**src/rtl/sm2201_isa_cycle_controller.sv**
```systemverilog
// ISA-side front end of the SM2201 board: address latch and decode, IOR/IOW
// synchronisation, one-cycle register strobes, CHRDY wait-state control and read-back.
module sm2201_isa_cycle_controller #(
    parameter logic [9:0]  BASE_ADDR   = 10'h110,
    parameter int unsigned REG_AW      = 2,
    parameter int unsigned WAIT_CYCLES = 8,
    parameter int unsigned SYNC_STAGES = 2
) (
    input  logic              isa_clk,
    input  logic              isa_reset_n,
    input  logic [9:0]        isa_addr,
    input  logic              isa_ale,
    input  logic              isa_aen,
    input  logic              isa_ior,
    input  logic              isa_iow,
    input  logic [7:0]        isa_data_in,
    output logic [7:0]        isa_data_out,
    output logic              isa_data_oe,
    output logic              isa_chrdy,
    output logic [REG_AW-1:0] reg_addr,
    output logic              reg_wr_stb,
    output logic [7:0]        reg_wr_data,
    output logic              reg_rd_stb,
    input  logic [7:0]        reg_rd_data,
    input  logic              reg_ack,
    output logic              cycle_timeout
);

    localparam int unsigned CNT_W = $clog2(WAIT_CYCLES) + 1;

    typedef enum logic [1:0] {
        IDLE,
        STROBE,
        WAIT_ACK,
        HOLD
    } state_t;

    state_t                  state_q;
    logic [9:0]              addr_q;
    logic [SYNC_STAGES-1:0]  ior_sync_q;
    logic [SYNC_STAGES-1:0]  iow_sync_q;
    logic                    ior_prev_q;
    logic                    iow_prev_q;
    logic [CNT_W-1:0]        wait_cnt_q;
    logic [CNT_W-1:0]        wait_cnt_d;
    logic                    rd_cycle_q;
    logic                    chrdy_q;
    logic                    oe_q;
    logic [7:0]              rd_q;
    logic                    rd_stb_q;
    logic                    wr_stb_q;
    logic                    timeout_q;
    logic [REG_AW-1:0]       reg_addr_q;
    logic [7:0]              wr_data_q;

    logic ior_s;
    logic iow_s;
    logic start_rd;
    logic start_wr;
    logic hit;
    logic wait_expired;

    always_ff @(posedge isa_clk or negedge isa_reset_n) begin
        if (!isa_reset_n) begin
            addr_q <= '0;
        end else if (isa_ale) begin
            addr_q <= isa_addr;
        end
    end

    always_ff @(posedge isa_clk or negedge isa_reset_n) begin
        if (!isa_reset_n) begin
            ior_sync_q <= '1;
            iow_sync_q <= '1;
            ior_prev_q <= 1'b1;
            iow_prev_q <= 1'b1;
        end else begin
            ior_sync_q <= {ior_sync_q[SYNC_STAGES-2:0], isa_ior};
            iow_sync_q <= {iow_sync_q[SYNC_STAGES-2:0], isa_iow};
            ior_prev_q <= ior_s;
            iow_prev_q <= iow_s;
        end
    end

    assign ior_s = ior_sync_q[SYNC_STAGES-1];
    assign iow_s = iow_sync_q[SYNC_STAGES-1];

    // A start needs the other strobe idle-high; simultaneous or overlapping falls are ignored.
    assign start_rd = ior_prev_q && !ior_s && iow_s;
    assign start_wr = iow_prev_q && !iow_s && ior_s;

    assign hit = (addr_q[9:REG_AW] == BASE_ADDR[9:REG_AW]) && !isa_aen;

    assign wait_cnt_d   = wait_cnt_q + CNT_W'(1);
    assign wait_expired = (wait_cnt_d == CNT_W'(WAIT_CYCLES - 1));

    always_ff @(posedge isa_clk or negedge isa_reset_n) begin
        if (!isa_reset_n) begin
            state_q    <= IDLE;
            wait_cnt_q <= '0;
            rd_cycle_q <= 1'b0;
            chrdy_q    <= 1'b1;
            oe_q       <= 1'b0;
            rd_q       <= '0;
            rd_stb_q   <= 1'b0;
            wr_stb_q   <= 1'b0;
            timeout_q  <= 1'b0;
            reg_addr_q <= '0;
            wr_data_q  <= '0;
        end else begin
            rd_stb_q  <= 1'b0;
            wr_stb_q  <= 1'b0;
            timeout_q <= 1'b0;
            case (state_q)
                IDLE: begin
                    chrdy_q <= 1'b1;
                    oe_q    <= 1'b0;
                    if ((start_rd || start_wr) && hit) begin
                        state_q    <= STROBE;
                        reg_addr_q <= addr_q[REG_AW-1:0];
                        rd_cycle_q <= start_rd;
                        rd_stb_q   <= start_rd;
                        wr_stb_q   <= start_wr;
                        chrdy_q    <= 1'b0;
                        if (start_wr) begin
                            wr_data_q <= isa_data_in;
                        end
                    end
                end
                STROBE: begin
                    wait_cnt_q <= '0;
                    state_q    <= WAIT_ACK;
                end
                WAIT_ACK: begin
                    wait_cnt_q <= wait_cnt_d;
                    if (reg_ack) begin
                        state_q <= HOLD;
                        chrdy_q <= 1'b1;
                        if (rd_cycle_q) begin
                            rd_q <= reg_rd_data;
                            oe_q <= !ior_s;
                        end
                    end else if (wait_expired) begin
                        // Forced release: the bus gets all-ones instead of stale data.
                        state_q   <= HOLD;
                        chrdy_q   <= 1'b1;
                        timeout_q <= 1'b1;
                        rd_q      <= 8'hFF;
                        oe_q      <= rd_cycle_q && !ior_s;
                    end
                end
                HOLD: begin
                    chrdy_q <= 1'b1;
                    if (ior_s && iow_s) begin
                        state_q <= IDLE;
                        oe_q    <= 1'b0;
                    end else begin
                        oe_q <= rd_cycle_q && !ior_s;
                    end
                end
                default: begin
                    state_q <= IDLE;
                end
            endcase
        end
    end

    assign isa_data_out  = rd_q;
    assign isa_data_oe   = oe_q;
    assign isa_chrdy     = chrdy_q;
    assign reg_addr      = reg_addr_q;
    assign reg_wr_stb    = wr_stb_q;
    assign reg_wr_data   = wr_data_q;
    assign reg_rd_stb    = rd_stb_q;
    assign cycle_timeout = timeout_q;

endmodule

```
**config.mk**
```make
export PLATFORM = ihp-sg13g2
export DESIGN_NAME = sm2201_isa_cycle_controller
export DESIGN_NICKNAME = d
export VERILOG_FILES = /design/src/rtl/sm2201_isa_cycle_controller.sv
export SDC_FILE = /design/constraint.sdc
export NUM_CORES = 1
export LEC_CHECK = 0
export ABC_AREA = 1
export BUFFER_PORTS_ARGS = -buffer_cell sg13g2_buf_4
export CAP_MARGIN = 10
export CORE_UTILIZATION = 45
export CTS_BUF_LIST = sg13g2_buf_4 sg13g2_buf_8
export DETAILED_ROUTE_END_ITERATION = 10
export GPL_TIMING_DRIVEN = 0
export HOLD_SLACK_MARGIN = 0.1
export PLACE_DENSITY = 0.75
export SYNTH_ARGS = -nofsm -noshare
export SYNTH_HDL_FRONTEND = slang
export SYNTH_SLANG_ARGS = --single-unit
```
**constraint.sdc**
```tcl
create_clock -name isa_clk -period 1.1 [get_ports isa_clk]
set_input_delay 0.055 -clock isa_clk [delete_from_list [all_inputs] [get_ports isa_clk]]
set_output_delay 0.055 -clock isa_clk [all_outputs]
set_load 0.02 [all_outputs]
```
[Yosys cells after proc, flatten, opt, wreduce, memory -nomap -nowiden]
Cells that the tools add are included.
Storage, ports and cells
  bits in registers: 46
  bits in latches: 0
  memory bits (writable): 0
  bits in read-only memories: 0
  bits of input ports: 33
  output and inout port bits: 23
  word-level logic and storage cells: 74
  memories kept: 0
Operators by class
  $add $sub $neg: 1
  multipliers: 0
  divide/modulo/power cells: 0
  magnitude comparators: 0
  equality and inequality tests: 10
  shift-type cells: 0
  mux-type cells: 25
  bitwise operators: 0
  reduce and logical (&&, ||, !) cells: 22
Operator list (number)
  $mux 8: 3
  $mux 1: 14
  $reduce_and 3->1: 4
  $eq 8x7->1 const B: 1
  $logic_and 1x1->1: 8
  $mux 2: 4
  $pmux 2 s4: 1
  $pmux 4 s2: 1
  $ne 3x3->1 const B: 2
  $pmux 1 s3: 2
  $add 4x1->4 const B: 1
  $eq 2x2->1 const B: 2
  $eq 4x3->1 const B: 1
  $ne 2x2->1 const B: 2
  $reduce_and 2->1: 2
  $reduce_bool 2->1: 2
  $logic_not 1->1: 3
  $reduce_bool 3->1: 1
  $eq 2x1->1 const B: 1
  $logic_not 2->1: 1
  $ne 2x1->1 const B: 1
  $logic_or 1x1->1: 1

[Longest topological paths before layout]
Gate-level depths: netlist (run 1).
  word-level depth: 7
  mapped depth: 9

[Least setup slack after synthesis (run 1)]
Ideal clock, no wire load.
  path type: register to register
  from: register iow_sync_q[1]
  to: register wr_data_q[0], in the netlist reg_wr_data[0]
  setup time: 0.119 ns
  arrival time: 0.885 ns
  data required time: 0.981 ns
  setup slack: 0.096 ns
  cell stages (with the launch flop): 9
  cells stage by stage: dfrbpq_1 > inv_4 > nor3_2 > inv_2 > nand2_2 > inv_2 > nor3_2 > nand3_1 > nand2_1
On the way
  word-level cells in the longest chain between the ends: 6
  elaborated cells on any way between the ends: 7
  classes of those cells: 7 x reduce/logical
RTL lines
  start, declared: RTL line 41  | logic [SYNC_STAGES-1:0] iow_sync_q;
  start signal, assigned: RTL line 79  | iow_sync_q <= {iow_sync_q[SYNC_STAGES-2:0], isa_iow};
  $logic_not 1->1: RTL line 90  | assign start_wr = iow_prev_q && !iow_s && ior_s;
  $logic_and 1x1->1 (2 in a row): RTL line 90
  $logic_or 1x1->1: RTL line 118  | if ((start_rd || start_wr) && hit) begin
  $logic_and 1x1->1: RTL line 118
  $reduce_and 3->1 (no source line) (*)
  end signal, assigned: RTL line 126  | wr_data_q <= isa_data_in;
  end, declared: RTL line 54  | logic [7:0] wr_data_q;
Mark *: on every way between the ends. The rest lies on a longest branch, timed or not.
A chain may end at the register's enable or synchronous reset.

[Worst setup path after layout (run 1)]
  from: register iow_sync_q[1]
  to: register wr_data_q[5], in the netlist reg_wr_data[5]
The elaborated chain is that of the path after synthesis.

==> qor.csv, run 1 <==
metric,value,unit
combinational power share,0.213,
# rows,22,
sequential share of power,0.635,
Antenna Cells,0,
synth warn,1,
TritonCTS clock tree,done,
startpoint types,flop,
router iterations before antenna repair,4,
DRC,0,
"Remaining Overflow, GRT",0,
worst reg2reg setup slack,0.008,ns
IO Port Bufs,54,
synthesis-to-finish area growth,52.8,%
Post-DRT Antenna Nets,0,
Worst Setup EP,reg_wr_data[5],
sw frac,0.212,
Max Buffers Root-to-Sink,2,
Clock Latency Late Sink,0.23,ns
dpl cells,267,
outcome,finished clean,
cts bufs inserted,9,
Max Slew Vio Count,0,
"Max FO, Critical Path",8,
distinct cell type count after synthesis,20,
"Seq/Total Area, Yosys",0.645,
Syn Std Cell Area,3490,µm²
fmax,0.916,GHz
total of max-cap violations,0,
share of layout cells above drive strength 1,0.311,
Worst-path clk slew,0.04,ns
Final Instance Area,5340,µm²
num ports,56,
CTS root buf,buf_4,
CP Data Arrival Time,1.20,ns
Slew HR,0.910,
die height,123,µm
routed vias/inst,5.17,
worst hold path type,input pin to asynchronous set/reset pin,
Post-Route Skew,0.00375,ns
Die Area,15200,µm²
Mean Syn Cell Area,17.6,µm²
vias in the first global route,1792,
Avg WL per Cell,22.4,µm
Leak,167,nW
Internal Power,3.41,mW
global-route usage over all layers,0.0689,
Die X,123,µm
Nets,364,
Fill cells,329,
total power,4.32,mW
reg-to-reg critical path endpoint,reg_wr_data[5],
final worst path period share,0.993,
"flops & latches, synth",46,
cells on worst reg2reg path,10,
Final Non-Filler Cells,331,
CTS H-tree depth,3,
Syn Inst Count,198,
max-fanout violation count,0,
global-route wire length before repair,11700,µm
Tap Count,0,
initial antenna violation count,0,
unrepaired setup endpoints after global routing,yes,
sum of net half-perimeters after detailed placement,5030,µm
Placer Congestion,0.490,
kind of critical path,flop to flop,
post-layout minimum cycle time,1.09,ns
Power Density,810,nW/µm²
Worst Path Required,1.21,ns
Initial Util,0.478,
detailed router's first-iteration violation count,85,
worst slew pin tran,0.226,ns
hold violation count in the final report,0,
final setup violating endpoints,0,
Critical R2R Launch,iow_sync_q[1],
crit path capture type,flop,
post-placement cell area,4390,µm²
largest net degree at the start of global routing,9,
Worst Setup SP,iow_sync_q[1],
setup_tns,0,ns
Routed WL,7420,µm
P_sw,0.916,mW
clock sink count,46,
Core Area,7300,µm²
Clk pwr share,0.152,
syn_nets,231,
vias,1712,
Peak VDD IR,6.37,mV
==> kinds of logic (layout without fill, tap and decap cells) <==
kind of cell           after synthesis  after routing  share of synthesized area
AND/OR/NAND/NOR                     94             94                      0.218
buffers and inverters               28            161                     0.0530
AO/OA/AOI/OAI                       28             28                     0.0738
flip-flops                          46             46                      0.645
multiplexers                         2              2                     0.0104
==> flip-flops by register name (all words and copies together), names as in the netlist <==
name and count:
state_q 2, isa_chrdy 1, ior_sync_q 2, iow_prev_q 1, cycle_timeout 1, addr_q 10, isa_data_oe 1, rd_cycle_q 1
ior_prev_q 1, iow_sync_q 2, reg_rd_stb 1, wait_cnt_q 4, reg_addr 2, isa_data_out 8, reg_wr_stb 1, reg_wr_data 8
==> placed cells by master, fill, tap and decap left out <==
cell           count
buf_4             66
dfrbpq_1          42
buf_1             37
nand2_1           33
dlygate4sd3_1     30
o21ai_1           24
inv_1             19
nand3_1           15
nand2_2           15
nor2_1            14
nor2_2             5
dfrbpq_2           4
nor3_1             3
buf_8              3
inv_4              2
nor3_2             2
nand3b_1           2
nand4_1            2
buf_2              2
inv_2              2
mux2_1             2
nor2b_1            2
a21oi_1            2
nor2b_2            1
a21oi_2            1
a21o_1             1
==> cell type report <==
class	instances	area (µm²)	share of cell area
Multi-Input combinational cell	124	1130	0.212
Sequential cell	46	2260	0.424
Clock buffer	9	131	0.0245
Timing Repair Buffer	122	1610	0.301
Inverter	21	129	0.0241
Buffer	7	68.9	0.0129
Clock inverter	2	10.9	0.00204
==> cell usage after synthesis (all sizes together) <==
master	number	area share
nand2	48	0.10
dfrbpq	46	0.65
o21ai	24	0.062
inv	21	0.035
nor2	19	0.039
nand3	15	0.039
buf	7	0.018
nor3	5	0.017
a21oi	3	0.0078
nor2b	3	0.0078
mux2	2	0.010
nand3b	2	0.0073
nand4	2	0.0062
a21o	1	0.0036
==> what timing repair did <==
action / CTS / global route
resized for setup: 16 / 24
pin swaps: 4 / 12
endpoints found under the setup margin: 23 / 22
cloned: 0 / 0
setup buffers: 11 / 14
hold buffers: 30 / 0
endpoints found under the hold margin: 29 / 0
==> power groups by stage <==
stage	sequential, mW	clock, mW	combinational (mW)
after floorplan	2.82	0	0.315
after global placement	2.76	0	0.712
after detailed placement	2.76	0	0.745
after CTS	2.75	0.679	0.846
after global routing	2.76	0.737	1.01
final	2.75	0.659	0.920
==> how the worst min path moves through the flow <==
stage	endpoint	start	slack, ns
6_report	reg_wr_stb	isa_reset_n	0.16
5_1_grt	reg_wr_stb	isa_reset_n	0.15
4_1_cts	reg_wr_stb	isa_reset_n	0.15
3_5_place_dp	ior_sync_q[0]	isa_ior	0.18
3_3_place_gp	ior_sync_q[0]	isa_ior	0.18
2_1_floorplan	ior_sync_q[0]	isa_ior	0.11
==> stage by stage <==
stage	hold slack [ns]	setup WS [ns]	utilization
after detailed placement	0.177	-0.236	0.600
after global placement	0.177	-0.179	0.585
after floorplan	0.106	0.0960	-
after CTS	0.148	0.00752	0.706
after global routing	0.152	-0.0719	0.731
final	0.155	0.00803	0.731
==> worst max-delay path, stage by stage, from the launching register on <==
cell and delay (ns):
dfrbpq_2 0.21, inv_4 0.03, nor3_2 0.13, buf_8 0.11, inv_4 0.02, nand2_2 0.04, inv_2 0.04, nor3_2 0.14
buf_8 0.12, nand3_1 0.09, nand2_2 0.05
==> routing by layer <==
layer | up-vias | track usage | wire length (µm)
Metal2 | 746 | 0.184 | 4140
Metal4 | 0 | 0.00153 | 167
Metal5 | - | 0 | 0
Metal3 | 22 | 0.101 | 3110
Metal1 | 944 | - | -
(Power assumes the default switching activity.)
==> run 2, diff against run 1 <==
Settings changed: REMOVE_ABC_BUFFERS set to 1.
==> run 2 against run 1 <==
  * First-iteration DRC count down 39%
  * Critical path depth shrank 3
  * Register-to-register slack improved by 0.04 ns
  * Combinational power is 7.6% lower
  * Non-clock buffer count is 11 lower
  * Critical endpoint is now isa_data_out[0]
  * Routed wire length fell by 6.9%
==> qor.csv, run 2 (synthesized netlist as in run 1, its figures left out) <==
metric,value,unit
max-fanout violation count,0,
Core Area,7300,µm²
reg-to-reg critical path endpoint,isa_data_out[0],
Die Area,15200,µm²
Clock Latency Late Sink,0.24,ns
Metal4 Wirelength,86,µm
router iterations before antenna repair,4,
setup_tns,0,ns
Slew HR,0.910,
Die X,123,µm
IO Port Bufs,55,
global-route wire length before repair,11000,µm
Max Buffers Root-to-Sink,2,
Worst-path clk slew,0.05,ns
worst hold slack,0.159,ns
post-layout minimum cycle time,1.05,ns
CTS root buf,buf_4,
hold violation count in the final report,0,
Nets,353,
Avg WL per Cell,21.6,µm
Power Density,816,nW/µm²
Peak VDD IR,8.96,mV
clock sink count,46,
Clk pwr share,0.155,
TritonCTS clock tree,done,
share of layout cells above drive strength 1,0.281,
dpl cells,263,
sequential share of power,0.646,
combinational power share,0.199,
top layer in use,Metal4,
Fill cells,321,
num ports,56,
post-placement cell area,4350,µm²
most frequent cells in the layout,"buf_4 (67), nand2_1 (44), dfrbpq_1 (43)",
Final Instance Area,5220,µm²
outcome,finished clean,
vias,1649,
Placer Congestion,0.513,
synthesis-to-finish area growth,49.5,%
Max Slew Vio Count,0,
sum of net half-perimeters after detailed placement,4910,µm
Tap Count,0,
DRC,0,
worst hold path type,input pin to asynchronous set/reset pin,
"Remaining Overflow, GRT",0,
final setup violating endpoints,0,
"Max FO, Critical Path",8,
Routed WL,6910,µm
"commonest non-fill, non-tap cell in the layout",buf_4,
initial antenna violation count,0,
final worst path period share,0.953,
Leak,178,nW
crit path capture type,flop,
CTS H-tree depth,3,
unrepaired setup endpoints after global routing,yes,
Routed Metal3 length,3090,µm
Critical R2R Launch,wait_cnt_q[0],
cells on worst reg2reg path,7,
Internal Power,3.37,mW
Worst Setup SP,wait_cnt_q[0],
Initial Util,0.478,
P_sw,0.887,mW
"Most flops, register",addr_q,
Post-Route Skew,0.00627,ns
# rows,22,
startpoint types,flop,
Final Non-Filler Cells,320,
detailed router's first-iteration violation count,52,
Worst Path Required,1.20,ns
routed vias/inst,5.15,
CP Data Arrival Time,1.15,ns
largest net degree at the start of global routing,9,
cts bufs inserted,9,
sw frac,0.208,
die height,123,µm
max FFs per register,10,
kind of critical path,flop to flop,
global-route usage over all layers,0.0646,
total of max-cap violations,0,
Post-DRT Antenna Nets,0,
final core utilization,0.715,
vias in the first global route,1737,
fmax,0.954,GHz
worst reg2reg setup slack,0.05,ns
WL Metal2,3730,µm
Antenna Cells,0,
worst slew pin tran,0.226,ns
run 2: changes by cell type in the layout (fill, tap and decap cells not counted), sizes merged:
cell,change
dlygate4sd3,+2
buf,-13
run 2: layout make-up:
class                   count  area [µm²]  area share
clock buffers               9         131      0.0250
clock inverters             2        10.9     0.00209
inverters                  21         129      0.0247
multi-input cells         124        1090       0.208
flip-flops and latches     46        2260       0.433
repair buffers            118        1610       0.308
run 2: repair_timing:
item / in CTS / in global routing
endpoints found under the setup margin: 23 / 19
resized for setup: 12 / 12
pin swaps: 4 / 7
hold endpoints to repair: 29 / 0
setup buffers: 6 / 8
hold buffers: 32 / 0
run 2: worst max-delay path, stage by stage (launching register included):
cell	delay [ns]
dfrbpq_2	0.20
nor2_1	0.07
nand3_1	0.15
a21oi_2	0.10
o21ai_1	0.08
buf_2	0.10
buf_2	0.11
o21ai_1	0.10
run 2: metrics by stage:
step	setup WS, ns	power, mW
after CTS	0.00256	4.24
after global routing	-0.0197	4.45
final	0.0516	4.26
after global placement	-0.261	3.46
after detailed placement	-0.271	3.49
after floorplan	0.0220	3.12
run 2: how the worst max path moves through the flow:
stage,to,slack (ns),cells past startpoint
3_3_place_gp,reg_wr_data[2],-0.26,6
5_1_grt,reg_wr_data[1],-0.02,9
4_1_cts,reg_wr_data[1],0.003,8
2_1_floorplan,reg_wr_data[0],0.02,7
6_report,isa_data_out[0],0.05,7
3_5_place_dp,reg_wr_data[3],-0.27,9
run 2: power by group through the flow:
stage               Clock, mW  Combinational (mW)  Sequential, mW
global placement            0               0.699            2.76
CTS                     0.675               0.829            2.74
global route            0.735               0.940            2.77
detailed placement          0               0.732            2.76
finish                  0.659               0.850            2.75
floorplan                   0               0.299            2.82
run 2: routing by layer:
| metal | global-route usage | vias to the layer above |
|---|---|---|
| Metal4 | 0 | 0 |
| Metal1 | - | 920 |
| Metal3 | 0.102 | 26 |
| Metal2 | 0.164 | 703 |
| Metal5 | 0 | - |
==> run 3, diff against run 2 <==
Settings changed: ABC_AREA 1 to not set.
==> run 3 against run 2 <==
  * Final cell count down 16%
  * Flip-flop and latch count unchanged
  * First-iteration DRC count up 140%
  * Sequential power down 2%
  * Count of clock-buffer cells in the layout unchanged
  * Non-clock buffer count down 11
  * Clock power up 0.8%
  * Sequential share of layout area up 0.94 points
  * Worst hold slack better by 0.013 ns
==> qor.csv, run 3 <==
metric,value,unit
outcome,finished clean,
TritonCTS clock tree,done,
Post-Route Skew,0.00456,ns
"Remaining Overflow, GRT",0,
main combinational cell family by area after synthesis,multiplexers,
Post-DRT Antenna Nets,0,
Leak,209,nW
Slew HR,0.906,
fmax,0.962,GHz
DRC,0,
Die X,124,µm
initial antenna violation count,0,
Max Buffers Root-to-Sink,2,
crit path capture type,flop,
"commonest non-fill, non-tap cell in the layout",buf_4,
startpoint types,flop,
commonest cells in the netlist,"dfrbpq_1 (46), mux2_1 (28), nand2b_1 (11)",
Final Non-Filler Cells,270,
Placer Congestion,0.565,
unrepaired setup endpoints after global routing,yes,
global-route wire length before repair,10800,µm
Power Density,809,nW/µm²
die height,124,µm
Worst Path Required,1.21,ns
clock sink count,46,
final worst path period share,0.945,
total of max-cap violations,0,
cts bufs inserted,9,
final setup violating endpoints,0,
# rows,23,
Peak VDD IR,7.07,mV
synth warn,1,
most common cell in the synthesized netlist,dfrbpq_1,
post-synth top area share,0.637,
Max Slew Vio Count,0,
distinct cell type count after synthesis,21,
"Seq/Total Area, Yosys",0.637,
Worst-path clk slew,0.04,ns
final setup margin,0.0602,ns
post-synthesis mux area share,0.149,
largest net degree at the start of global routing,9,
most frequent cells in the layout,"buf_4 (67), dfrbpq_1 (42), dlygate4sd3_1 (31)",
final core utilization,0.666,
Mean Syn Cell Area,22.2,µm²
max-fanout violation count,0,
CP Data Arrival Time,1.15,ns
router iterations before antenna repair,4,
Avg WL per Cell,24.4,µm
"Most flops, register",addr_q,
CTS root buf,buf_4,
Routed WL,6590,µm
worst slew pin tran,0.234,ns
Syn Std Cell Area,3540,µm²
Syn Inst Count,159,
simple-gate share of the synthesized area,0.139,
vias in the first global route,1619,
total power,4.13,mW
hold violation count in the final report,0,
post-placement cell area,4350,µm²
"flops & latches, synth",46,
max FFs per register,10,
dpl cells,220,
routed vias/inst,5.47,
Synth area leaders,"dfrbpq_1 (64%), mux2_1 (14%), nand2b_1 (2.8%)",
global-route usage over all layers,0.0633,
Nets,303,
num ports,56,
CTS H-tree depth,3,
Clock Latency Late Sink,0.23,ns
Post-synth top flop,dfrbpq_1,
Antenna Cells,0,
"Max FO, Critical Path",8,
post-synthesis xor/xnor area fraction,0,
detailed router's first-iteration violation count,126,
share of layout cells above drive strength 1,0.281,
Initial Util,0.461,
worst hold path type,input pin to flop,
Die Area,15300,µm²
worst hold slack,0.172,ns
kind of critical path,flop to flop,
Tap Count,0,
Final Instance Area,5110,µm²
sum of net half-perimeters after detailed placement,4760,µm
IO Port Bufs,55,
post-layout minimum cycle time,1.04,ns
Core Area,7680,µm²
"area leader, netlist",dfrbpq_1,
Place WS,-0.174,ns
synthesis-to-finish area growth,44.6,%
setup_tns,0,ns
Compound-Gate Fraction of Synth Area,0.0385,
vias,1476,
[run 3: changes by cell type after synthesis, sizes merged, moves of 10 or more]
cell	change
nand2	-40
mux2	+27
o21ai	-15
nand3	-10
inv	-11
nor2	-15
nand2b	+11
[run 3: area by class of cell]
| class | count | area [µm²] |
|---|---|---|
| sequential | 46 | 2260 |
| inverter | 10 | 54.4 |
| timing repair buffer | 107 | 1500 |
| clock inverter | 2 | 10.9 |
| multi-input combinational | 96 | 1160 |
| clock buffer | 9 | 131 |
| fill | 346 | 2570 |
[run 3: per-layer routing]
metal | routed length [µm] | up-vias | track usage
Metal2 | 3360 | 657 | 0.154
Metal5 | 0 | - | 0
Metal4 | 60 | 0 | 0
Metal1 | - | 807 | -
Metal3 | 3170 | 12 | 0.105
[run 3: power by group]
part / switching [mW] / internal, mW
logic: 0.354 / 0.423
clock network: 0.358 / 0.306
registers: 0.127 / 2.57
[run 3: cell families after synthesis]
group                  count (synthesis)
AO/OA/AOI/OAI                         15
buffers and inverters                 17
flip-flops                            46
multiplexers                          29
AND/OR/NAND/NOR                       52
[run 3: path summary, 6_finish.rpt]
check                              start               to  slack [ns]  depth (start not counted)
setup / recovery               addr_q[2]   reg_wr_data[3]        0.06                          5
hold / removal                   reg_ack  isa_data_out[2]        0.17                          4
setup reg to reg               addr_q[2]   reg_wr_data[3]        0.06                          5
hold reg to reg            ior_sync_q[0]    ior_sync_q[1]        0.20                          0
max in group asynchronous    isa_reset_n  isa_data_out[4]        0.58                          3
min in group asynchronous    isa_reset_n        addr_q[6]        0.18                          2
[run 3: worst max-delay path: stages (launching register included)]
cell and delay (ns):
dfrbpq_2 0.19, nor4_2 0.13, and3_1 0.15, nand4_1 0.16
buf_4 0.15, mux2_1 0.14
[run 3: repair_timing]
| action | 4_1_cts | 5_1_grt |
|---|---|---|
| resized for setup | 2 | 7 |
| endpoints found under the hold margin | 27 | 1 |
| pin swaps | 4 | 4 |
| hold buffers | 30 | 1 |
| endpoints found under the setup margin | 20 | 17 |
| setup buffers | 4 | 4 |
